## src/rtl/palette_sched.sv

```systemverilog
// Two-stage scheduler: iteration beats -> shared palette lookup -> registered colour out.
// Optional colour cycling is enabled by defining PALETTE_CYCLE_EN.
module palette_sched #(
    parameter int IW = 8,
    parameter int CW = 24
) (
    input  logic          clk,
    input  logic          rst_n,
    input  logic          frame_start,
    input  logic [1:0]    cfg_mode,
    input  logic [IW-1:0] cfg_max_iter,
    input  logic [7:0]    cfg_cycle_div,
    input  logic          in_valid,
    output logic          in_ready,
    input  logic [IW-1:0] in_iter,
    output logic [IW-1:0] pal_iter,
    output logic [IW-1:0] pal_max_iter,
    output logic [1:0]    pal_mode,
    input  logic [CW-1:0] pal_rgb,
    output logic          out_valid,
    input  logic          out_ready,
    output logic [CW-1:0] out_rgb
);

    // Handshake: a beat moves on a rising edge when valid & ready are both high;
    // valid never drops and data never changes while a beat waits for ready.

    logic [1:0]    sh_mode_q, sh_mode_d;
    logic [IW-1:0] sh_max_q, sh_max_d;
    logic          s1_valid_q;
    logic [IW-1:0] pal_iter_q, pal_max_q;
    logic [1:0]    pal_mode_q;
    logic          out_valid_q;
    logic [CW-1:0] out_rgb_q;
    logic          s1_adv;
    logic          accept;
    logic [IW-1:0] eff_iter;

    // A beat accepted in the frame_start cycle already sees the new config.
    always_comb begin
        sh_mode_d = sh_mode_q;
        sh_max_d  = sh_max_q;
        if (frame_start) begin
            sh_mode_d = cfg_mode;
            sh_max_d  = cfg_max_iter;
        end
    end

`ifdef PALETTE_CYCLE_EN
    logic [7:0]  fcnt_q, fcnt_d;
    logic [IW-1:0] offset_q, offset_d;
    logic [IW:0] sum;
    logic [IW:0] wrapped;

    always_comb begin
        fcnt_d   = fcnt_q;
        offset_d = offset_q;
        if (frame_start) begin
            if ((cfg_cycle_div != 8'd0) && ({1'b0, fcnt_q} + 9'd1 == {1'b0, cfg_cycle_div})) begin
                fcnt_d = 8'd0;
                if ({1'b0, offset_q} + 9'd1 >= {1'b0, cfg_max_iter})
                    offset_d = '0;
                else
                    offset_d = offset_q + 1'b1;
            end else begin
                if (cfg_cycle_div != 8'd0)
                    fcnt_d = fcnt_q + 8'd1;
                // Keep offset < max so the effective iteration stays in range.
                if (cfg_max_iter <= offset_q)
                    offset_d = '0;
            end
        end
    end

    always_comb begin
        sum     = {1'b0, in_iter} + {1'b0, offset_d};
        wrapped = sum - {1'b0, sh_max_d};
        if (in_iter >= sh_max_d)
            eff_iter = in_iter;
        else if (sum >= {1'b0, sh_max_d})
            eff_iter = wrapped[IW-1:0];
        else
            eff_iter = sum[IW-1:0];
    end

    always_ff @(posedge clk or negedge rst_n) begin
        if (!rst_n) begin
            fcnt_q   <= 8'd0;
            offset_q <= '0;
        end else begin
            fcnt_q   <= fcnt_d;
            offset_q <= offset_d;
        end
    end
`else
    logic unused_cycle_div;
    assign unused_cycle_div = ^cfg_cycle_div;
    assign eff_iter         = in_iter;
`endif

    assign s1_adv   = !out_valid_q || out_ready;
    assign in_ready = !s1_valid_q || s1_adv;
    assign accept   = in_valid && in_ready;

    always_ff @(posedge clk or negedge rst_n) begin
        if (!rst_n) begin
            sh_mode_q   <= 2'd0;
            sh_max_q    <= '0;
            s1_valid_q  <= 1'b0;
            pal_iter_q  <= '0;
            pal_max_q   <= '0;
            pal_mode_q  <= 2'd0;
            out_valid_q <= 1'b0;
            out_rgb_q   <= '0;
        end else begin
            sh_mode_q <= sh_mode_d;
            sh_max_q  <= sh_max_d;
            if (in_ready) begin
                s1_valid_q <= in_valid;
            end
            // Each pixel carries its own config through the palette stage.
            if (accept) begin
                pal_iter_q <= eff_iter;
                pal_max_q  <= sh_max_d;
                pal_mode_q <= sh_mode_d;
            end
            if (s1_adv) begin
                out_valid_q <= s1_valid_q;
                if (s1_valid_q) begin
                    out_rgb_q <= pal_rgb;
                end
            end
        end
    end

    assign pal_iter     = pal_iter_q;
    assign pal_max_iter = pal_max_q;
    assign pal_mode     = pal_mode_q;
    assign out_valid    = out_valid_q;
    assign out_rgb      = out_rgb_q;

endmodule
```

## config.mk

```make
export PLATFORM = asap7
export DESIGN_NAME = palette_sched
export DESIGN_NICKNAME = d
export VERILOG_FILES = /design/src/rtl/palette_sched.sv
export SDC_FILE = /design/constraint.sdc
export NUM_CORES = 1
export LEC_CHECK = 0
export ABC_AREA = 1
export BUFFER_PORTS_ARGS = -buffer_cell BUFx4_ASAP7_75t_R
export CORE_MARGIN = 1
export CORE_UTILIZATION = 48
export CORNER = WC
export CTS_BUF_LIST = BUFx8_ASAP7_75t_R
export DETAILED_ROUTE_END_ITERATION = 10
export PLACE_DENSITY_LB_ADDON = 0.05
export RECOVER_POWER = 50
export SKIP_LAST_GASP = 1
export SLEW_MARGIN = 20
export SYNTH_ARGS = -nofsm -noshare
export SYNTH_HDL_FRONTEND = slang
export SYNTH_SLANG_ARGS = --single-unit
```

## constraint.sdc

```tcl
# times in ps, capacitances in fF
create_clock -name clk -period 343 [get_ports clk]
set_clock_uncertainty 5 [all_clocks]
set_input_delay 68.6 -clock clk [delete_from_list [all_inputs] [get_ports clk]]
set_output_delay 68.6 -clock clk [all_outputs]
set_load 2 [all_outputs]
```

==> flow_metrics.py, run 1 <==
metrics = {
    "run_status": {
        "outcome": "finished, violations left",
        "violations": "max-slew violations, negative setup slack",
    },
    "logic_synthesis": {
        "synthCells": 239,
        "netlist_area_sq_um": 37.8,
        "synthTopCellsByArea": "DFFASRHQNx1 (54%), OAI21x1 (16%), NAND2x1 (12%)",
        "synth_top_area_share": 0.542,
        "ys_ff_latch": 54,
        "yosysWarnings": 1,
        "netlist.top_cell.by_area": "DFFASRHQNx1",
        "ys_types": 17,
        "synth.avg_cell_area_sq_um": 0.158,
        "ys_seq_area_frac": 0.542,
    },
    "worst_setup_path": {
        "worst_r2r_path_depth": 6,
        "r2r_start": "out_valid",
        "cp_max_fo": 2,
        "crit_type": "reg -> out",
        "r2r_setup_slack_ps": 3,
        "worst_r2r_endpoint": "pal_iter[2]",
        "endpoint_kind": "output pin",
        "crit_arrival_ps": 274,
        "crit_required_ps": 269,
        "start_kind": "flip-flop",
    },
    "min_path": {
        "holdCritStartpoint": "out_ready",
        "hold_depth": 2,
        "hp-class": "in -> reg",
        "holdPathEnd": "out_valid",
    },
    "timing": {
        "max_slew_margin": -0.129,
        "worst_slew_pin_slew_ps": 361,
        "setup_ws_ps": -4.72,
        "slew_viol_final": 55,
        "hold_viol_final": 0,
        "rsz0062_at_grt": "true",
        "max_freq_ghz": 2.88,
        "period_minus_slack_ps": 348,
        "setup_viol": 1,
        "finalCritPeriodShare": 1.01,
    },
    "final_layout": {
        "finalNonFillerCells": 464,
        "layout_commonest_cell": "BUFx4",
        "multiInputGateArea_sq_um": 14.2,
        "mostFrequentLayoutCells": "BUFx4 (88), DFFASRHQNx1 (54), TIEHIx1 (54)",
        "area_delta_synth_final_pct": 41.4,
        "drive_gt1_frac": 0.358,
        "fill_cells": 421,
        "antenna_cells": 0,
        "postLayoutCoreUtil": 0.703,
        "register_area_sq_um": 20.5,
        "nets": 454,
    },
    "place": {
        "gp_congestion": 0.524,
        "dp.cells": 448,
        "dp_hpwl_um": 522,
        "portBuffers": 90,
        "dpl_worst_slack_ps": -0.989,
    },
    "route": {
        "drtPass1Iterations": 4,
        "vias_per_cell": 5.46,
        "dr_wl_m4_um": 68,
        "wl_m2_um": 234,
        "ant_nets": 0,
        "drt-wirelength-per-cell_um": 1.43,
        "drt_iter0_drc": 63,
        "wl_um": 662,
        "wl_m3_um": 299,
        "remaining_drc_errors": 0,
        "vias": 2532,
    },
    "power": {
        "cellLeakagePower_nw": 505,
        "p_per_area_nw_per_um2": 6940,
        "power_mw": 0.371,
        "ir_worst_vdd_v": 0.00313,
    },
    "floorplan": {
        "num_rows": 32,
        "die_w_um": 10.9,
        "die_y_um": 10.9,
        "core_sq_um": 76.0,
        "pin_count": 99,
        "dieArea_sq_um": 118,
        "initial_core_util": 0.497,
    },
    "global_routing": {
        "grt_pass1_wl_um": 1100,
        "globalRoute.totalOverflow": 0,
        "grt_max_degree": 55,
        "grt_usage": 0.0711,
        "grt_pass1_vias": 2443,
    },
    "clocking": {
        "root_buffer": "BUFx8",
        "path_clk_slew_ps": 30,
        "holdBufCountCts": 0,
        "clock_path_buffers": 2,
        "numClockSinks": 54,
        "worst_skew_pair.late_latency_ps": 71,
        "cts_tree": "done",
        "htree_levels": 2,
        "cts_inserted_buffers": 5,
    },
    "job": {
        "max-cap-violations": 0,
    },
}
==> how the worst max path moves through the flow <==
stage	start	to	depth (start not counted)	slack (ps)
6_report	out_valid	in_ready	4	-5
5_1_grt	out_valid	in_ready	4	-14
4_1_cts	out_valid	in_ready	4	-10
3_5_place_dp	out_valid	pal_max_iter[6]	5	-1
3_3_place_gp	out_valid	pal_max_iter[5]	5	3
2_1_floorplan	out_valid	in_ready	3	-28
==> kinds of logic after synthesis <==
kind of cell | synth area share
simple gates | 0.203
flops | 0.542
other cells | 0.00116
compound gates | 0.169
buf+inv | 0.0849
==> cell type report <==
cell class	instances	area share
Inverter	46	0.0396
Tap cell	64	0.0349
Clock inverter	3	0.00464
Clock buffer	5	0.0164
Multi-Input combinational cell	128	0.266
Tie cell	54	0.0442
Sequential cell	54	0.383
Timing Repair Buffer	110	0.212
==> through the flow <==
stage	instance area [sq um]	TNS [ps]	hold WS, ps
4_1_cts	53.1	-13.2	15.7
3_3_place_gp	51.4	0	74.7
2_1_floorplan	40.1	-194	35.4
6_report	53.5	-4.72	14.2
5_1_grt	53.5	-147	13.0
3_5_place_dp	51.4	-1.68	75.2
==> power by group <==
part           switching [mW]  internal [mW]
Sequential             0.0110          0.144
Combinational          0.0643         0.0609
Clock                  0.0481         0.0423
==> cell usage after synthesis <==
cell,count
DFFASRHQNx1,54
OAI21x1,53
NAND2x1,50
INVx1,45
NAND2x2,20
BUFx3,4
BUFx2,3
AO21x1,1
AOI21x1,1
BUFx12f,1
BUFx4f,1
BUFx8,1
INVx6,1
NOR2x1,1
NOR2x2,1
NOR3x1,1
TIEHIx1,1
==> flip-flops by register name (all words and copies together) (netlist names) <==
name          count
out_rgb          24
pal_iter          8
pal_max_iter      8
sh_max_q          8
pal_mode          2
sh_mode_q         2
out_valid         1
s1_valid_q        1
==> routing by layer <==
metal	up-vias	part of all wire	track usage
M4	56	0.10	0.0311
M1	980	-	-
M2	1338	0.35	0.152
M5	0	0.092	0.0406
M7	-	0	0
M6	0	0	0
M3	158	0.45	0.129
==> worst max-delay path, stage by stage (launching register included) <==
cell	delay, ps
DFFASRHQNx1	102
BUFx6f	38
NOR3x2	21
INVx2	15
BUFx6f	26
==> repair_timing <==
| item | 4_1_cts | 5_1_grt |
|---|---|---|
| setup buffers | 5 | 3 |
| endpoints found under the setup margin | 5 | 36 |
| pin swaps | 0 | 1 |
| resized for setup | 4 | 8 |
Power figures use the tool's default switching activity.
==> run 2: changes to the inputs <==
ABC_AREA = default   (was 1)
CORE_UTILIZATION = 47   (was 48)
==> run 2 against run 1 <==
  * The flow finishes with violations (max-slew violations)
  * Area after synthesis is 5.0% lower
  * Via count decreased by 0.79%
  * Final area decreased by 5.2%
  * Flip-flop and latch count unchanged
  * Worst hold slack improved by 3.3 ps
  * Clock-buffer cell count is 1 higher
  * Sequential share of layout area grew 2.1 points
  * Die area fell by 2.4%
  * Highest routed layer unchanged
==> flow_metrics.py, run 2 <==
metrics = {
    "timing": {
        "worst_slew_pin_slew_ps": 360,
        "finalCritPeriodShare": 0.979,
        "setup_ws_ps": 7.04,
        "setup_viol": 0,
        "slew_viol_final": 55,
        "max_slew_margin": -0.124,
        "max_freq_ghz": 2.98,
        "period_minus_slack_ps": 336,
        "rsz0062_at_grt": "true",
        "hold_viol_final": 0,
        "timing.hold.ws_ps": 17.6,
    },
    "route": {
        "vias": 2512,
        "drt-wirelength-per-cell_um": 1.54,
        "vias_per_cell": 5.64,
        "drtPass1Iterations": 4,
        "remaining_drc_errors": 0,
        "drt_iter0_drc": 53,
        "wl_um": 684,
        "ant_nets": 0,
    },
    "clocking": {
        "numClockSinks": 54,
        "clock_path_buffers": 2,
        "cts_inserted_buffers": 5,
        "htree_levels": 2,
        "path_clk_slew_ps": 26,
        "worst_skew_pair.late_latency_ps": 69,
        "root_buffer": "BUFx8",
        "cts_tree": "done",
    },
    "floorplan": {
        "core_sq_um": 75.1,
        "die_y_um": 10.7,
        "initial_core_util": 0.478,
        "num_rows": 32,
        "dieArea_sq_um": 115,
        "die_w_um": 10.7,
        "pin_count": 99,
    },
    "logic_synthesis": {
        "netlist.top_cell.by_area": "DFFASRHQNx1",
        "synth_ff_type": "DFFASRHQNx1",
        "synth.most_common_cell": "DFFASRHQNx1",
        "ys_top_cells_by_count": "DFFASRHQNx1 (54), INVx1 (45), OA21x2 (28)",
        "ys_async_sr_fraction": 1.00,
        "yosysWarnings": 1,
        "synthCells": 231,
        "netlist_area_sq_um": 35.9,
        "ys_ff_latch": 54,
        "synthTopCellsByArea": "DFFASRHQNx1 (57%), OA21x2 (8.0%), OR3x1 (6.1%)",
        "synth.avg_cell_area_sq_um": 0.155,
        "ys_seq_area_frac": 0.570,
        "synth_top_area_share": 0.570,
        "ys_types": 18,
    },
    "power": {
        "cellLeakagePower_nw": 489,
        "ir_worst_vdd_v": 0.00250,
        "p_per_area_nw_per_um2": 7450,
        "power_mw": 0.378,
    },
    "final_layout": {
        "layout_commonest_cell": "BUFx4",
        "finalNonFillerCells": 445,
        "mostFrequentLayoutCells": "BUFx4 (87), DFFASRHQNx1 (54), TIEHIx1 (54)",
        "fill_cells": 430,
        "area_delta_synth_final_pct": 41.0,
        "multiInputGateArea_sq_um": 12.1,
        "register_area_sq_um": 20.5,
        "nets": 436,
        "fin_area_sq_um": 50.7,
        "largest_reg_flops": 24,
        "drive_gt1_frac": 0.472,
        "antenna_cells": 0,
    },
    "global_routing": {
        "grt_pass1_wl_um": 1150,
        "grt_usage": 0.0789,
        "grt_max_degree": 55,
        "grt_pass1_vias": 2547,
        "globalRoute.totalOverflow": 0,
    },
    "worst_setup_path": {
        "cpLargestDelayFamily": "flip-flops",
        "path_cells": "OR3x1, BUFx6f",
        "worst_path_max_delay_cell": "DFFASRHQNx1",
        "start_kind": "flip-flop",
        "endpoint_kind": "output pin",
        "crit_path_max_incr_delay_ps": 103,
        "cp_max_fo": 3,
        "crit_type": "reg -> out",
        "crit_arrival_ps": 262,
        "path_buf_inv": 1,
        "crit_required_ps": 269,
    },
    "place": {
        "dp_hpwl_um": 488,
        "dpl_worst_slack_ps": 12.2,
        "gp_congestion": 0.521,
        "portBuffers": 90,
        "dp.cells": 431,
        "placed_area_sq_um": 48.6,
    },
    "run_status": {
        "violations": "max-slew violations",
        "outcome": "finished, violations left",
    },
    "job": {
        "max-cap-violations": 0,
    },
    "min_path": {
        "hp-class": "in -> reg",
    },
}
## run 2: cells by family after synthesis
logic type             after synthesis  share of synthesized area
other                                1                    0.00122
buffers and inverters               58                     0.0930
AND/OR/NAND/NOR                     71                      0.175
AO/OA/AOI/OAI                       47                      0.161
flip-flops                          54                      0.570
## run 2: worst paths after layout
path	slack (ps)	end	startpoint	depth (start not counted)
max in group asynchronous	192	out_rgb[1]	rst_n	1
hold reg to reg	94	pal_mode[1]	sh_mode_q[1]	2
hold / removal	18	out_valid	out_ready	2
setup reg to reg	14	out_rgb[10]	out_valid	5
min in group asynchronous	72	pal_iter[5]	rst_n	1
setup / recovery	7	in_ready	out_valid	2
## run 2: per-layer routing
metal  vias to the layer above  share of wire  global-route usage  wire length [um]
M5                           0          0.072              0.0328                49
M2                        1337           0.33               0.160               226
M3                         156           0.48               0.153               325
M1                         958              -                   -                 -
M6                           0              0                   0                 0
M7                           -              0                   0                 0
M4                          61           0.12              0.0452                82
## run 2: area by class of cell
cell class | instances | share of cell area
clock buffers | 6 | 0.0207
clock inverters | 1 | 0.00144
inverters | 45 | 0.0391
multi-input cells | 118 | 0.239
flip-flops and latches | 54 | 0.404
well taps | 64 | 0.0368
tie cells | 54 | 0.0466
repair buffers | 103 | 0.212
## run 2: repair_timing
| action | in CTS | in global routing |
|---|---|---|
| setup endpoints to repair | 2 | 33 |
| setup buffers | 4 | 3 |
| gates resized for setup | 0 | 12 |
| gates cloned | 0 | 1 |
| pin swaps | 1 | 1 |
| hold buffers | 0 | 0 |
## run 2: report_power, final
part / switching [mW] / leakage (nW) / total [mW] / internal [mW]
clock network: 0.0443 / 20.9 / 0.0919 / 0.0476
registers: 0.00798 / 138 / 0.160 / 0.152
logic: 0.0542 / 330 / 0.125 / 0.0707
## run 2: stage by stage
step / TNS, ps / utilization
after floorplan: 0 / -
after global placement: 0 / 0.647
after detailed placement: 0 / 0.647
after CTS: -118 / 0.665
after global routing: -2.42 / 0.674
final: 0 / 0.674
==> run 3: changes to the inputs <==
REMOVE_ABC_BUFFERS = 1   (was default)
==> run 3 against run 2 <==
  * The run ends with max-slew violations, negative setup slack unresolved
  * Combinational power barely moved
  * Register-to-register slack got worse by 8 ps
  * Sequential share of layout area fell by 0.32 points
==> flow_metrics.py, run 3 (synthesis gave the netlist of run 2 again) <==
metrics = {
    "final_layout": {
        "fill_cells": 428,
        "register_area_sq_um": 20.5,
        "nets": 440,
        "fin_area_sq_um": 51.1,
        "mostFrequentLayoutCells": "BUFx4 (88), DFFASRHQNx1 (54), TIEHIx1 (54)",
        "layout_commonest_cell": "BUFx4",
        "largest_reg_flops": 24,
        "multiInputGateArea_sq_um": 12.3,
        "area_delta_synth_final_pct": 42.2,
        "antenna_cells": 0,
        "finalNonFillerCells": 450,
        "drive_gt1_frac": 0.477,
    },
    "timing": {
        "slew_viol_final": 55,
        "max_freq_ghz": 2.79,
        "finalCritPeriodShare": 1.04,
        "hold_viol_final": 0,
        "rsz0062_at_grt": "true",
        "max_slew_margin": -0.160,
        "setup_viol": 1,
        "setup_ws_ps": -15.4,
        "worst_slew_pin_slew_ps": 371,
        "period_minus_slack_ps": 358,
    },
    "global_routing": {
        "grt_usage": 0.0735,
        "grt_pass1_wl_um": 1080,
        "grt_max_degree": 55,
        "globalRoute.totalOverflow": 0,
        "grt_pass1_vias": 2393,
    },
    "min_path": {
        "hp-class": "in -> reg",
        "hold_depth": 2,
        "holdPathEnd": "out_valid",
        "holdCritStartpoint": "out_ready",
    },
    "power": {
        "ir_worst_vdd_v": 0.00262,
        "p_seq_frac": 0.410,
        "p_comb_frac": 0.321,
        "intPower_mw": 0.285,
        "netSwitchingPower_mw": 0.105,
        "p_sw_frac": 0.270,
        "p_clk_frac": 0.269,
        "cellLeakagePower_nw": 493,
        "p_per_area_nw_per_um2": 7640,
        "power_mw": 0.390,
    },
    "clocking": {
        "htree_levels": 2,
        "path_clk_slew_ps": 27,
        "worst_skew_pair.late_latency_ps": 69,
        "holdBufCountCts": 0,
        "cts_inserted_buffers": 5,
        "cts_tree": "done",
        "root_buffer": "BUFx8",
        "numClockSinks": 54,
        "clock_path_buffers": 2,
    },
    "route": {
        "drt_iter0_drc": 91,
        "wl_m3_um": 301,
        "wl_m2_um": 234,
        "top_layer_used": "M5",
        "vias": 2488,
        "remaining_drc_errors": 0,
        "ant_nets": 0,
        "drtPass1Iterations": 2,
        "drt-wirelength-per-cell_um": 1.50,
        "dr_wl_m4_um": 90,
        "vias_per_cell": 5.53,
        "wl_um": 673,
    },
    "worst_setup_path": {
        "crit_required_ps": 269,
        "r2r_setup_slack_ps": 5,
        "cp_max_fo": 2,
        "start_kind": "flip-flop",
        "crit_arrival_ps": 285,
        "r2r_start": "out_valid",
        "worst_r2r_path_depth": 5,
        "endpoint_kind": "output pin",
        "crit_type": "reg -> out",
        "worst_r2r_endpoint": "pal_mode[0]",
    },
    "floorplan": {
        "num_rows": 32,
        "initial_core_util": 0.478,
        "dieArea_sq_um": 115,
        "die_w_um": 10.7,
        "die_y_um": 10.7,
        "core_sq_um": 75.1,
        "pin_count": 99,
    },
    "job": {
        "max-cap-violations": 0,
    },
    "place": {
        "gp_congestion": 0.530,
        "placed_area_sq_um": 49.0,
        "portBuffers": 90,
        "dp.cells": 436,
        "dp_hpwl_um": 486,
    },
    "run_status": {
        "outcome": "finished, violations left",
        "violations": "max-slew violations, negative setup slack",
    },
}
[run 3: cell types whose count changed in the layout (fill, tap and decap cells not counted), sizes merged]
cell / change
BUF: +5
INV: -1
NAND2: +1
[run 3: final cells by class]
class                   instances  share of cell area
tie cells                      54              0.0463
inverters                      45              0.0385
flip-flops and latches         54               0.401
well taps                      64              0.0366
clock buffers                   8              0.0274
repair buffers                106               0.210
multi-input cells             119               0.240
[run 3: layer usage]
layer  global-route usage  vias up
M6                      0        0
M4                 0.0412       52
M3                  0.137      166
M7                      0        -
M2                  0.155     1302
M1                      -      968
M5                 0.0328        0
[run 3: how the worst max path moves through the flow]
| stage | startpoint | to | cells past startpoint |
|---|---|---|---|
| 2_1_floorplan | s1_valid_q | pal_mode[0] | 3 |
| 3_3_place_gp | out_valid | pal_mode[0] | 4 |
| 3_5_place_dp | out_valid | pal_mode[0] | 4 |
| 4_1_cts | out_valid | in_ready | 3 |
| 5_1_grt | out_valid | in_ready | 3 |
| 6_report | out_valid | in_ready | 3 |
[run 3: repair_timing]
| action | in CTS | in global routing |
|---|---|---|
| setup buffers | 2 | 2 |
| pin swaps | 1 | 2 |
| endpoints found under the setup margin | 2 | 43 |
| hold endpoints to repair | 0 | 0 |
| resized for setup | 3 | 6 |
| cloned | 0 | 2 |
[run 3: critical path, cell delays in order, from the launching register on]
cell and delay [ps]:
DFFASRHQNx1 95, BUFx3 37, OR3x1 52, BUFx6f 32
[run 3: metrics by stage]
stage | hold WS [ps] | worst slack, ps | utilization | TNS [ps]
finish | 17.6 | -15.4 | 0.680 | -15.4
global route | 16.0 | -24.5 | 0.680 | -57.4
CTS | 15.2 | -16.1 | 0.673 | -95.3
detailed placement | 93.3 | 2.81 | 0.652 | 0
global placement | 93.1 | 6.68 | 0.652 | 0
floorplan | 35.4 | -132 | - | -4537
[run 3: power groups by stage]
| stage | clock (mW) | sequential (mW) | combinational [mW] |
|---|---|---|---|
| 2_1_floorplan | 0 | 0.163 | 0.0664 |
| 3_3_place_gp | 0 | 0.163 | 0.122 |
| 3_5_place_dp | 0 | 0.163 | 0.123 |
| 4_1_cts | 0.106 | 0.160 | 0.124 |
| 5_1_grt | 0.110 | 0.161 | 0.132 |
| 6_report | 0.105 | 0.160 | 0.125 |
